This design was run with a modified .lib file in place of the original IHP SG13G2 PDK's. Gate delays, capacitances and power were changed (see the excerpt below), so these are not the results of the original IHP SG13G2. The PDK's .lef, .gds and wire RC files are unchanged.

===== config.mk =====
export PLATFORM = ihp-sg13g2
export DESIGN_NAME = regfile_wb_arbiter
export DESIGN_NICKNAME = d
export VERILOG_FILES = /design/src/rtl/regfile_wb_arbiter.sv
export SDC_FILE = /design/constraint.sdc
export NUM_CORES = 1
export LEC_CHECK = 0
export ABC_AREA = 1
export ABC_CLOCK_PERIOD_IN_PS = 1200
export BUFFER_PORTS_ARGS = -buffer_cell sg13g2_buf_2
export CELL_PAD_IN_SITES_DETAIL_PLACEMENT = 1
export CELL_PAD_IN_SITES_GLOBAL_PLACEMENT = 1
export CORE_MARGIN = 20
export CORE_UTILIZATION = 44
export CTS_CLUSTER_SIZE = 7
export DETAILED_ROUTE_END_ITERATION = 8
export LIB_FILES = /design/modified/sg13g2_stdcell_typ_1p20V_25C.lib
export PLACE_DENSITY = 0.83
export SLEW_MARGIN = 30
export SYNTH_ARGS = -nofsm -noshare
export SYNTH_HDL_FRONTEND = slang
export SYNTH_SLANG_ARGS = --single-unit

===== constraint.sdc =====
create_clock -name clk -period 1.2 [get_ports clk]
set_input_delay 0.12 -clock clk [delete_from_list [all_inputs] [get_ports clk]]
set_output_delay 0.12 -clock clk [all_outputs]
set_load 0.05 [all_outputs]

===== src/rtl/regfile_wb_arbiter.sv =====
// Generic FIFO used for buffering LU results.
// Latency: a pushed entry is visible at pop_dat one cycle after the push.
// Backpressure: full blocks pushes; push and pop may happen in the same cycle.
module regfile_wb_fifo #(
    parameter int W     = 8,
    parameter int DEPTH = 2
) (
    input  logic         clk,
    input  logic         rst_n,
    input  logic         push,
    input  logic [W-1:0] push_dat,
    input  logic         pop,
    output logic [W-1:0] pop_dat,
    output logic         full,
    output logic         empty
);
    localparam int AW = $clog2(DEPTH);

    logic [AW:0]  wr_ptr;
    logic [AW:0]  rd_ptr;
    logic [W-1:0] mem [DEPTH];
    logic         do_push;
    logic         do_pop;

    // Extra pointer bit separates full from empty when the indices match.
    assign empty   = (wr_ptr == rd_ptr);
    assign full    = (wr_ptr[AW] != rd_ptr[AW]) && (wr_ptr[AW-1:0] == rd_ptr[AW-1:0]);
    assign pop_dat = mem[rd_ptr[AW-1:0]];
    assign do_push = push && !full;
    assign do_pop  = pop && !empty;

    always_ff @(posedge clk or negedge rst_n) begin
        if (!rst_n) begin
            wr_ptr <= '0;
            rd_ptr <= '0;
        end else begin
            if (do_push) wr_ptr <= wr_ptr + {{AW{1'b0}}, 1'b1};
            if (do_pop)  rd_ptr <= rd_ptr + {{AW{1'b0}}, 1'b1};
        end
    end

    always_ff @(posedge clk) begin
        if (do_push) mem[wr_ptr[AW-1:0]] <= push_dat;
    end
endmodule

// Merges pipeline WB and long-latency-unit results onto the single RF write port.
// Latency: 1 cycle from selection to rf_we/rf_rd/rf_wdata; pending clears one edge later.
// Backpressure: pipeline never stalls; lu_ready drops while the LU FIFO is full.
module regfile_wb_arbiter #(
    parameter int XLEN       = 32,
    parameter int NREG       = 32,
    parameter int FIFO_DEPTH = 2
) (
    input  logic            clk,
    input  logic            rst_n,
    input  logic            pipe_wb_valid,
    input  logic [4:0]      pipe_wb_rd,
    input  logic [XLEN-1:0] pipe_wb_data,
    input  logic            lu_valid,
    output logic            lu_ready,
    input  logic [4:0]      lu_rd,
    input  logic [XLEN-1:0] lu_data,
    input  logic            issue_lu_valid,
    input  logic [4:0]      issue_lu_rd,
    input  logic [4:0]      chk_rs1,
    input  logic [4:0]      chk_rs2,
    output logic            rs1_busy,
    output logic            rs2_busy,
    output logic            rf_we,
    output logic [4:0]      rf_rd,
    output logic [XLEN-1:0] rf_wdata,
    output logic [NREG-1:0] pending
);
    typedef struct packed {
        logic [4:0]      rd;
        logic [XLEN-1:0] data;
    } lu_beat_t;

    lu_beat_t        lu_in;
    lu_beat_t        fifo_head;
    logic            fifo_full;
    logic            fifo_empty;
    logic            fifo_push;
    logic            fifo_pop;
    logic            lu_acc;
    logic            pipe_sel;
    logic            lu_bypass;

    logic            sel_vld;
    logic            sel_lu;
    logic [4:0]      sel_rd;
    logic [XLEN-1:0] sel_data;

    logic            rf_lu;
    logic [NREG-1:0] pend_q;
    logic [NREG-1:0] pend_d;

    assign lu_in     = '{rd: lu_rd, data: lu_data};
    assign lu_ready  = !fifo_full;
    assign lu_acc    = lu_valid && lu_ready;
    assign pipe_sel  = pipe_wb_valid && (pipe_wb_rd != 5'd0);
    assign fifo_pop  = !pipe_sel && !fifo_empty;
    assign lu_bypass = !pipe_sel && fifo_empty && lu_acc;
    assign fifo_push = lu_acc && !lu_bypass;

    regfile_wb_fifo #(
        .W     ($bits(lu_beat_t)),
        .DEPTH (FIFO_DEPTH)
    ) u_lu_fifo (
        .clk      (clk),
        .rst_n    (rst_n),
        .push     (fifo_push),
        .push_dat (lu_in),
        .pop      (fifo_pop),
        .pop_dat  (fifo_head),
        .full     (fifo_full),
        .empty    (fifo_empty)
    );

    always_comb begin
        sel_vld  = 1'b0;
        sel_lu   = 1'b0;
        sel_rd   = 5'd0;
        sel_data = '0;
        if (pipe_sel) begin
            sel_vld  = 1'b1;
            sel_rd   = pipe_wb_rd;
            sel_data = pipe_wb_data;
        end else if (fifo_pop) begin
            sel_vld  = 1'b1;
            sel_lu   = 1'b1;
            sel_rd   = fifo_head.rd;
            sel_data = fifo_head.data;
        end else if (lu_bypass) begin
            sel_vld  = 1'b1;
            sel_lu   = 1'b1;
            sel_rd   = lu_rd;
            sel_data = lu_data;
        end
    end

    // LU-origin writes release their scoreboard bit as the RF captures them; a new issue wins.
    always_comb begin
        pend_d = pend_q;
        if (rf_we && rf_lu)
            pend_d[rf_rd] = 1'b0;
        if (issue_lu_valid && (issue_lu_rd != 5'd0))
            pend_d[issue_lu_rd] = 1'b1;
        pend_d[0] = 1'b0;
    end

    always_ff @(posedge clk or negedge rst_n) begin
        if (!rst_n) begin
            rf_we    <= 1'b0;
            rf_rd    <= 5'd0;
            rf_wdata <= '0;
            rf_lu    <= 1'b0;
            pend_q   <= '0;
        end else begin
            rf_we  <= sel_vld && (sel_rd != 5'd0);
            rf_lu  <= sel_lu;
            pend_q <= pend_d;
            if (sel_vld) begin
                rf_rd    <= sel_rd;
                rf_wdata <= sel_data;
            end
        end
    end

    assign pending  = pend_q;
    assign rs1_busy = pend_q[chk_rs1];
    assign rs2_busy = pend_q[chk_rs2];
endmodule


===== ihp-sg13g2_excerpts/config.mk =====
# From ihp-sg13g2/config.mk (excerpt)
# The design's config.mk overrides what is set with ?=.
export DONT_USE_CELLS += \
sg13g2_lgcp_1 \
sg13g2_sighold \
sg13g2_slgcp_1 \
sg13g2_dfrbp_2
export IO_PLACER_V ?= Metal2
export IO_PLACER_H ?= Metal3
export CORE_MARGIN ?= 17.5
export PLACE_DENSITY ?= 0.65
export MIN_ROUTING_LAYER    ?= Metal2
export MAX_ROUTING_LAYER    ?= Metal5

===== ihp-sg13g2_excerpts/tech.lef =====
# From ihp-sg13g2/lef/sg13g2_tech.lef (excerpt)
LAYER Metal1
  TYPE ROUTING ;
  DIRECTION HORIZONTAL ;
  PITCH 0.42 ;
  WIDTH 0.16 ;
END Metal1
LAYER Metal2
  TYPE ROUTING ;
  DIRECTION VERTICAL ;
  PITCH 0.48 ;
  WIDTH 0.20 ;
END Metal2
LAYER Metal3
  TYPE ROUTING ;
  DIRECTION HORIZONTAL ;
  PITCH 0.42 ;
  WIDTH 0.20 ;
END Metal3
LAYER Metal4
  TYPE ROUTING ;
  DIRECTION VERTICAL ;
  PITCH 0.48 ;
  WIDTH 0.20 ;
END Metal4
LAYER Metal5
  TYPE ROUTING ;
  DIRECTION HORIZONTAL ;
  PITCH 0.42 ;
  WIDTH 0.20 ;
END Metal5
# From ihp-sg13g2/lef/sg13g2_stdcell.lef (excerpt)
SITE CoreSite
  CLASS CORE ;
  SIZE 0.48 BY 3.78 ;
END CoreSite

===== ihp-sg13g2_excerpts/setRC.tcl =====
# From ihp-sg13g2/setRC.tcl (excerpt)
# kohm/um and pF/um, for estimates until the routed wires are extracted.
set_layer_rc -layer Metal2 -resistance 2.53519E-03 -capacitance 1.69121E-04
set_layer_rc -layer Metal3 -resistance 1.54329E-03 -capacitance 1.82832E-04
set_layer_rc -layer Metal4 -resistance 6.31424E-04 -capacitance 1.66454E-04
set_layer_rc -layer Metal5 -resistance 6.84051E-04 -capacitance 8.57431E-05
set_wire_rc -signal -resistance 2.07259E-03 -capacitance 1.73072E-04
set_wire_rc -clock -resistance 2.48603E-03 -capacitance 1.44812E-04

===== ihp-sg13g2_excerpts/modified/cells.lib =====
/* Modified .lib (not the original IHP SG13G2 values) */
/* An excerpt, not the whole library; the values are the modified ones that the flow read. Cells:
   for some kinds of gate, the type with the most total area after synthesis. It also covers part of
   the worst setup path after layout. Delay tables are given for some arcs of that path, cut to the
   rows and columns near its slews and loads. The other tables are samples, cut to their first index
   points. Other cells, attributes and tables are omitted. */
/* /design/modified/sg13g2_stdcell_typ_1p20V_25C.lib (modified) */
library (sg13g2_stdcell_typ_1p20V_25C) {
  delay_model : table_lookup;
  capacitive_load_unit (1,pf);
  leakage_power_unit : "1pW";
  time_unit : "1ns";
  voltage_unit : "1V";
  nom_voltage : 1.2;
  power_lut_template (POWER_7x7ds1) {
    variable_1 : input_transition_time;
    variable_2 : total_output_net_capacitance;
  }
  lu_table_template (TIMING_DELAY_7x7ds1) {
    variable_1 : input_net_transition;
    variable_2 : total_output_net_capacitance;
  }
  power_lut_template (passive_POWER_7x1ds1) {
    variable_1 : input_transition_time;
  }
  cell (sg13g2_a21oi_1) {
    area : 9.072;
    cell_leakage_power : 147.675;
    pin (Y) {
      direction : "output";
      function : "!((A1*A2)+B1)";
      timing () {
        related_pin : "A1";
        timing_sense : negative_unate;
        timing_type : combinational;
        cell_rise (TIMING_DELAY_7x7ds1) {
          index_1 ("0.0186, 0.0966");
          index_2 ("0.001, 0.0234");
          values ( \
            "0.0516012, 0.196573", \
            "0.0799126, 0.232278" \
          );
        }
      }
    }
    pin (A1) {
      direction : "input";
      capacitance : 0.00325503;
      rise_capacitance : 0.00322479;
      fall_capacitance : 0.00328527;
    }
    pin (A2) {
      direction : "input";
      capacitance : 0.00329345;
      rise_capacitance : 0.00334349;
      fall_capacitance : 0.00324341;
    }
    pin (B1) {
      direction : "input";
      capacitance : 0.00310855;
      rise_capacitance : 0.0031847;
      fall_capacitance : 0.00303241;
    }
  }
  cell (sg13g2_and2_1) {
    area : 9.072;
    cell_leakage_power : 254.579;
    pin (X) {
      direction : "output";
      function : "(A*B)";
      timing () {
        related_pin : "B";
        timing_sense : positive_unate;
        timing_type : combinational;
        cell_rise (TIMING_DELAY_7x7ds1) {
          index_1 ("0.0186, 0.0966");
          index_2 ("0.001, 0.0234, 0.039");
          values ( \
            "0.063778, 0.125736, 0.164967", \
            "0.0916038, 0.154273, 0.193554" \
          );
        }
      }
    }
    pin (A) {
      direction : "input";
      capacitance : 0.00264426;
      rise_capacitance : 0.00264614;
      fall_capacitance : 0.00264237;
    }
    pin (B) {
      direction : "input";
      capacitance : 0.00263756;
      rise_capacitance : 0.00269308;
      fall_capacitance : 0.00258205;
    }
  }
  cell (sg13g2_buf_8) {
    area : 23.5872;
    cell_leakage_power : 755.032;
    pin (X) {
      direction : "output";
      function : "A";
      timing () {
        related_pin : "A";
        timing_sense : positive_unate;
        timing_type : combinational;
        cell_rise (TIMING_DELAY_7x7ds1) {
          index_1 ("0.0186, 0.0966");
          index_2 ("0.001, 0.1872");
          values ( \
            "0.0631336, 0.145443", \
            "0.105857, 0.189495" \
          );
        }
      }
    }
    pin (A) {
      direction : "input";
      capacitance : 0.00779486;
      rise_capacitance : 0.00792505;
      fall_capacitance : 0.00766468;
    }
  }
  cell (sg13g2_dfrbpq_1) {
    area : 48.9888;
    cell_leakage_power : 571.778;
    pin (Q) {
      direction : "output";
      function : "IQ";
      timing () {
        related_pin : "CLK";
        timing_sense : non_unate;
        timing_type : rising_edge;
        cell_rise (TIMING_DELAY_7x7ds1) {
          index_1 ("0.0186, 0.0966, 0.174");
          index_2 ("0.0234, 0.039");
          values ( \
            "0.197185, 0.235736", \
            "0.231135, 0.269789", \
            "0.253873, 0.292517" \
          );
        }
      }
    }
    pin (CLK) {
      direction : "input";
      capacitance : 0.00276968;
      rise_capacitance : 0.00296935;
      fall_capacitance : 0.00253673;
      internal_power () {
        rise_power (passive_POWER_7x1ds1) {
          index_1 ("0.0186, 0.0966, 0.174");
          values ( \
            "0.00784323, 0.00756895, 0.0075877" \
          );
        }
      }
    }
    pin (D) {
      direction : "input";
      capacitance : 0.00141962;
      rise_capacitance : 0.00140953;
      fall_capacitance : 0.00142972;
    }
    pin (RESET_B) {
      direction : "input";
      capacitance : 0.00508666;
      rise_capacitance : 0.00509659;
      fall_capacitance : 0.00507838;
    }
    ff (IQ,IQN) {
      clear : "RESET_B'";
      clocked_on : "CLK";
      next_state : "D";
    }
  }
  cell (sg13g2_inv_1) {
    area : 5.4432;
    cell_leakage_power : 83.1642;
    pin (Y) {
      direction : "output";
      function : "!(A)";
      timing () {
        related_pin : "A";
        timing_sense : negative_unate;
        timing_type : combinational;
        cell_rise (TIMING_DELAY_7x7ds1) {
          index_1 ("0.0186, 0.0966");
          index_2 ("0.001, 0.0234, 0.039");
          values ( \
            "0.0166574, 0.0687665, 0.103791", \
            "0.0322651, 0.103177, 0.139597" \
          );
        }
      }
    }
    pin (A) {
      direction : "input";
      capacitance : 0.0031542;
      rise_capacitance : 0.00321112;
      fall_capacitance : 0.00309728;
    }
  }
  cell (sg13g2_mux2_1) {
    area : 18.144;
    cell_leakage_power : 317.777;
    pin (X) {
      direction : "output";
      function : "(!S*A0)+(S*A1)";
      timing () {
        related_pin : "A0";
        timing_sense : positive_unate;
        timing_type : combinational;
        cell_rise (TIMING_DELAY_7x7ds1) {
          index_1 ("0.0186, 0.0966");
          index_2 ("0.001, 0.0234");
          values ( \
            "0.0692086, 0.131073", \
            "0.100319, 0.162475" \
          );
        }
      }
    }
    pin (A0) {
      direction : "input";
      capacitance : 0.00261372;
      rise_capacitance : 0.00265363;
      fall_capacitance : 0.0025738;
    }
    pin (A1) {
      direction : "input";
      capacitance : 0.00271153;
      rise_capacitance : 0.00275129;
      fall_capacitance : 0.00267178;
    }
    pin (S) {
      direction : "input";
      capacitance : 0.00474729;
      rise_capacitance : 0.00479079;
      fall_capacitance : 0.00470379;
    }
  }
  cell (sg13g2_nand2_1) {
    area : 7.2576;
    cell_leakage_power : 101.557;
    pin (Y) {
      direction : "output";
      function : "!(A*B)";
      internal_power () {
        related_pin : "B";
        rise_power (POWER_7x7ds1) {
          index_1 ("0.0186, 0.0966");
          index_2 ("0.001, 0.0234, 0.039");
          values ( \
            "0.00147698, 0.00158869, 0.00157", \
            "0.00136147, 0.00148561, 0.00148955" \
          );
        }
      }
    }
    pin (A) {
      direction : "input";
      capacitance : 0.00225103;
      rise_capacitance : 0.00228356;
      fall_capacitance : 0.00221849;
    }
    pin (B) {
      direction : "input";
      capacitance : 0.00232293;
      rise_capacitance : 0.0024149;
      fall_capacitance : 0.00223096;
    }
  }
  cell (sg13g2_nand2b_1) {
    area : 9.072;
    pin (Y) {
      direction : "output";
      function : "!(!A_N*B)";
      timing () {
        related_pin : "A_N";
        timing_sense : positive_unate;
        timing_type : combinational;
        cell_rise (TIMING_DELAY_7x7ds1) {
          index_1 ("0.0966, 0.174");
          index_2 ("0.001, 0.0234");
          values ( \
            "0.0640808, 0.113614", \
            "0.0798563, 0.129842" \
          );
        }
      }
    }
    pin (A_N) {
      direction : "input";
      capacitance : 0.0017489;
      rise_capacitance : 0.00177224;
      fall_capacitance : 0.00172556;
    }
    pin (B) {
      direction : "input";
      capacitance : 0.00235979;
      rise_capacitance : 0.00245209;
      fall_capacitance : 0.00226749;
    }
  }
  cell (sg13g2_nand3_1) {
    area : 9.072;
    pin (Y) {
      direction : "output";
      function : "!(A*B*C)";
      timing () {
        related_pin : "A";
        timing_sense : negative_unate;
        timing_type : combinational;
        cell_rise (TIMING_DELAY_7x7ds1) {
          index_1 ("0.0186, 0.0966, 0.174");
          index_2 ("0.001, 0.0234");
          values ( \
            "0.019214, 0.0670404", \
            "0.0369707, 0.099276", \
            "0.0457819, 0.124892" \
          );
        }
        cell_fall (TIMING_DELAY_7x7ds1) {
          index_1 ("0.0186, 0.0966");
          index_2 ("0.001, 0.0234");
          values ( \
            "0.0329472, 0.135182", \
            "0.0520654, 0.162811" \
          );
        }
      }
    }
    pin (A) {
      direction : "input";
      capacitance : 0.00224622;
      rise_capacitance : 0.00227428;
      fall_capacitance : 0.00221816;
    }
    pin (B) {
      direction : "input";
      capacitance : 0.0023474;
      rise_capacitance : 0.00242963;
      fall_capacitance : 0.00226517;
    }
    pin (C) {
      direction : "input";
      capacitance : 0.00232375;
      rise_capacitance : 0.0024182;
      fall_capacitance : 0.00222931;
    }
  }
  cell (sg13g2_nor2_1) {
    area : 7.2576;
    cell_leakage_power : 97.8497;
    pin (Y) {
      direction : "output";
      function : "!(A+B)";
      timing () {
        related_pin : "A";
        timing_sense : negative_unate;
        timing_type : combinational;
        cell_rise (TIMING_DELAY_7x7ds1) {
          index_1 ("0.0186, 0.0966");
          index_2 ("0.001, 0.0234, 0.039");
          values ( \
            "0.0352362, 0.14525, 0.220665", \
            "0.0551129, 0.171394, 0.247062" \
          );
        }
      }
    }
    pin (A) {
      direction : "input";
      capacitance : 0.00261498;
      rise_capacitance : 0.00259047;
      fall_capacitance : 0.00263949;
    }
    pin (B) {
      direction : "input";
      capacitance : 0.00251039;
      rise_capacitance : 0.00257378;
      fall_capacitance : 0.00244699;
    }
  }
  cell (sg13g2_o21ai_1) {
    area : 9.072;
    cell_leakage_power : 132.972;
    pin (Y) {
      direction : "output";
      function : "!((A1+A2)*B1)";
      timing () {
        related_pin : "A1";
        timing_sense : negative_unate;
        timing_type : combinational;
        cell_rise (TIMING_DELAY_7x7ds1) {
          index_1 ("0.0186, 0.0966, 0.174");
          index_2 ("0.001, 0.0234");
          values ( \
            "0.0862255, 0.288479", \
            "0.122999, 0.330281", \
            "0.14691, 0.366057" \
          );
        }
      }
      internal_power () {
        related_pin : "B1";
        rise_power (POWER_7x7ds1) {
          index_1 ("0.0186, 0.0966, 0.174");
          index_2 ("0.001, 0.0234");
          values ( \
            "0.00191602, 0.00249704", \
            "0.0017425, 0.00223001", \
            "0.00191025, 0.00206635" \
          );
        }
      }
    }
    pin (A1) {
      direction : "input";
      capacitance : 0.00330412;
      rise_capacitance : 0.0033949;
      fall_capacitance : 0.00321334;
    }
    pin (A2) {
      direction : "input";
      capacitance : 0.00327379;
      rise_capacitance : 0.00345699;
      fall_capacitance : 0.00309059;
    }
    pin (B1) {
      direction : "input";
      capacitance : 0.00314544;
      rise_capacitance : 0.00323363;
      fall_capacitance : 0.00305725;
    }
  }
  cell (sg13g2_tiehi) {
    area : 7.2576;
    cell_leakage_power : 51.0982;
    pin (L_HI) {
      direction : "output";
      function : "1";
    }
  }
  cell (sg13g2_xnor2_1) {
    area : 14.5152;
    cell_leakage_power : 173.343;
    pin (Y) {
      direction : "output";
      function : "!(A^B)";
      timing () {
        related_pin : "A";
        timing_sense : non_unate;
        timing_type : combinational;
        cell_rise (TIMING_DELAY_7x7ds1) {
          index_1 ("0.0186, 0.0966, 0.174");
          index_2 ("0.001, 0.0234");
          values ( \
            "0.0522203, 0.178958", \
            "0.0786603, 0.20984", \
            "0.0950853, 0.236512" \
          );
        }
      }
    }
    pin (A) {
      direction : "input";
      capacitance : 0.00466609;
      rise_capacitance : 0.00469363;
      fall_capacitance : 0.00463854;
    }
    pin (B) {
      direction : "input";
      capacitance : 0.0042233;
      rise_capacitance : 0.00424098;
      fall_capacitance : 0.00420562;
    }
  }
}

(results with the modified .lib)
## The excerpt's cells in the synthesized netlist

Cells by type:

| cell | count | total area (um^2) |
|---|---|---|
| dfrbpq_1 | 148 | 7250.3 |
| nand2_1 | 424 | 3077.2 |
| nand3_1 | 69 | 626.0 |
| o21ai_1 | 64 | 580.6 |
| mux2_1 | 31 | 562.5 |
| buf_8 | 10 | 235.9 |
| inv_1 | 35 | 190.5 |
| nand2b_1 | 18 | 163.3 |
| nor2_1 | 9 | 65.3 |
| xnor2_1 | 4 | 58.1 |
| a21oi_1 | 3 | 27.2 |
| and2_1 | 2 | 18.1 |
| tiehi | 1 | 7.3 |
| types not in the excerpt (14) | 152 | 1709.2 |
| total | 970 | 14571.4 |

## Cell delays on the worst setup path of the routed design

Extracted parasitics: loads include the wires, and delays are computed at the effective capacitance, not at the whole load.

| start of the path | value |
|---|---|
| kind | reg2out |
| launch clock arrival | 0.4171 ns |

Arcs:

| cell | timing arc | transitions | wire delay to the input (ns) | input slew (ns) | fanout | output load (pF) | cell delay (ns) | output arrival (ns) |
|---|---|---|---|---|---|---|---|---|
| dfrbpq_1 | CLK->Q | rise->rise | 0.0000 | 0.0315 | 4 | 0.0268 | 0.2109 | 0.6280 |
| nand2b_1 | A_N->Y | rise->rise | 0.0003 | 0.1018 | 1 | 0.0031 | 0.0699 | 0.6982 |
| nand3_1 | A->Y | rise->fall | 0.0000 | 0.0274 | 1 | 0.0039 | 0.0484 | 0.7466 |
| nand3_1 | A->Y | fall->rise | 0.0000 | 0.0502 | 1 | 0.0038 | 0.0332 | 0.7798 |
| nand3_1 | A->Y | rise->fall | 0.0000 | 0.0314 | 1 | 0.0042 | 0.0508 | 0.8307 |
| nand3_1 | A->Y | fall->rise | 0.0000 | 0.0446 | 1 | 0.0036 | 0.0312 | 0.8619 |
| and2_1 | B->X | rise->rise | 0.0000 | 0.0279 | 1 | 0.0084 | 0.0875 | 0.9494 |
| buf_8 | A->X | rise->rise | 0.0000 | 0.0412 | 1 | 0.0567 | 0.0995 | 1.0490 |

| at the end point | value |
|---|---|
| arrival | 1.0505 ns |
| data required time | 1.0800 ns |
| slack | 0.0295 ns |

(results with the modified .lib)
==> reports/results.tsv <==
metric	value	unit
outcome	finished with violations	
violations	max-fanout violations	
startpoint_type	flip-flop	
grt_pass1_vias	8399	
root_buffer	buf_8	
drc	0	
io_buffers	165	
rsz0062_at_grt	true	
syn_area_per_cell	15.02	um^2
cp-end-kind	primary output	
cp.arrival	1.05	ns
dr_wl_metal4	1.740	mm
synth_seq_cells	148	
setup_violations	0	
r2r_slack	0.06	ns
final_util	0.6259	
die_y	222.0	um
report.final.slew_viol_count	0	
grt_max_degree	17	
dp_hpwl	28.93	mm
fin_skew	0.007935	ns
reg2reg_depth	12	
htree_levels	5	
max_stage_delay	0.21	ns
post-route-period-util	0.9754	
wl_metal3	17.47	mm
fmax	854.3	MHz
cts.path.max_buffers	3	
wl_per_cell	30.99	um
overflow	0	
cp.required	1.08	ns
synth_top_area_frac	0.4976	
worst_hold_path.endpoint	u_lu_fifo.mem[0][8]	
place.gp.congestion	0.5481	
final_common_cell	nand2_1	
drt-initial-drc-count	452	
relSlewSlack	0.8653	
num_vias	8169	
grt_pass1_wl	63.69	mm
crit_slowest_cell	dfrbpq_1	
layout.nets	1488	
seq_area_frac_synth	0.4976	
min_period	1.171	ns
leakage	0.7509	uW
cts_tree	done	
max_slew.worst_pin.slew	0.3378	ns
first_pass_iters	5	
synth_warnings	1	
hp-start	u_lu_fifo.mem[0][8]	
crit_top_cell	nand3_1	
ant_nets	0	
grt_usage	0.1144	
initial_core_util	0.4520	
ios	167	
antenna_found_initial	0	
design.die.area	49280	um^2
r2r-start	u_lu_fifo.rd_ptr[0]	
hold_path_class	flip-flop to flip-flop	
ys_types	27	
fin_setup_tns	0	ns
metal2_length	24.30	mm
die_w	222.0	um
drv_fanout	1	
clk_pin_slew	0.03	ns
crit_type	flip-flop to primary output	
hold_depth	2	
layout_common_cells	nand2_1 (410), buf_2 (181), dfrbpq_1 (137)	
rr_endpoint	u_lu_fifo.mem[1][28]	
clock_sinks	148	
num_antenna_cells	0	
ir_drop	0.03265	V
wl	43.51	mm
num_tap_cells	0	
path_max_fanout	4	
fp-row-count	47	
yosys-top-cells-area	dfrbpq_1 (50%), nand2_1 (21%), nand3_1 (4.3%)	
core-area	32230	um^2
synth_top_area_cell	dfrbpq_1	
maxCapViolCount	0	
hold_viol_final	0	
synthToLayoutAreaGrowth	38.46	%
clkLatencyLatePin	0.42	ns
cts_made_buffers	49	
pwr_density_cell	1134	nW/um^2
path_cells	nand2b_1 > nand3_1 > nand3_1 > nand3_1 > nand3_1 > and2_1 > buf_8	
drive_above_1_share	0.2415	
post_drt_via_cell_ratio	5.818	
synth_cells	970	
syn_area	14570	um^2
cell usage after synthesis:
| library cell | instances |
|---|---|
| nand2_2 | 43 |
| nand3_1 | 69 |
| and2_1 | 2 |
| tielo | 1 |
| nor2_2 | 3 |
| a21oi_1 | 3 |
| buf_1 | 26 |
| mux2_1 | 31 |
| nor2_1 | 9 |
| inv_1 | 35 |
| dfrbpq_1 | 148 |
| nand2_1 | 424 |
| nand3b_1 | 3 |
| buf_4 | 5 |
| inv_4 | 2 |
| xnor2_1 | 4 |
| o21ai_1 | 64 |
| inv_2 | 2 |
| nand2b_1 | 18 |
| nand4_1 | 37 |
| nor3_1 | 6 |
| inv_8 | 1 |
| buf_16 | 5 |
| buf_8 | 10 |
| buf_2 | 14 |
| tiehi | 1 |
| nor2b_1 | 4 |
repair_timing:
item / CTS / global route
pin swaps: 0 / 20
gates resized for setup: 12 / 55
hold buffers: 86 / 0
endpoints found under the hold margin: 133 / 0
setup endpoints to repair: 11 / 101
setup buffers: 4 / 15
worst max path at each step:
stage / depth (start not counted) / from / slack, ns / end
4_1_cts: 8 / pending[4] / 0.005 / rs1_busy
3_5_place_dp: 6 / u_lu_fifo.rd_ptr[0] / -0.01 / rf_wdata[20]
5_1_grt: 8 / pending[12] / -0.07 / rs1_busy
3_3_place_gp: 6 / u_lu_fifo.rd_ptr[0] / 0.06 / rf_wdata[21]
2_1_floorplan: 11 / u_lu_fifo.rd_ptr[0] / 0.13 / u_lu_fifo.mem[1][16]
6_report: 7 / pending[16] / 0.03 / rs2_busy
stage by stage:
| step | power, uW | instances | cell area [um^2] | hold WS, ns | worst slack (ns) |
|---|---|---|---|---|---|
| floorplan | 13210 | 1043 | 15100 | 0.1948 | 0.1323 |
| global placement | 15360 | 1238 | 16690 | 0.2254 | 0.05629 |
| detailed placement | 15670 | 1238 | 16690 | 0.2293 | -0.01058 |
| CTS | 22070 | 1389 | 19760 | 0.2370 | 0.004649 |
| global route | 24030 | 1404 | 20180 | 0.2456 | -0.06847 |
| finish | 22890 | 1404 | 20180 | 0.2359 | 0.02950 |
report_power, final:
group	switching (uW)	internal (uW)
registers	1090	7010
clock network	1770	4250
logic	5280	3480
metal layers:
layer	vias up	GRT usage	share of wire
Metal5	-	0	0
Metal2	3893	0.3084	0.56
Metal1	4026	-	-
Metal4	0	0.001711	0.040
Metal3	250	0.1637	0.40
final cells by class:
cell class	instances	area [um^2]
Clock buffer	49	1504
Tie cell	75	544.3
Inverter	40	250.4
Multi-Input combinational cell	720	6269
Sequential cell	148	7270
Fill cell	2139	12060
Timing Repair Buffer	360	4273
Clock inverter	12	65.32
state kept, by name, summed over array words and instances, names as in the netlist:
name,cells
pending,31
u_lu_fifo.mem,74
rf_wdata,32
u_lu_fifo.wr_ptr,2
rf_lu,1
u_lu_fifo.rd_ptr,2
rf_rd,5
rf_we,1
kinds of logic after synthesis:
family / synth area share
DFF: 0.4976
muxes: 0.03860
xor gates and xnor gates: 0.003985
and+or+nand+nor: 0.3419
AOI/OAI and AO/OA: 0.04171
buffers and inverters: 0.07521
other: 0.0009961
worst max-delay path: cells and delay by family (launching register included):
family	cells	cell delay, ns
and+or+nand+nor	6	0.32
buffers and inverters	1	0.10
DFF	1	0.21
Note: power is estimated with default switching activity, not from simulation.
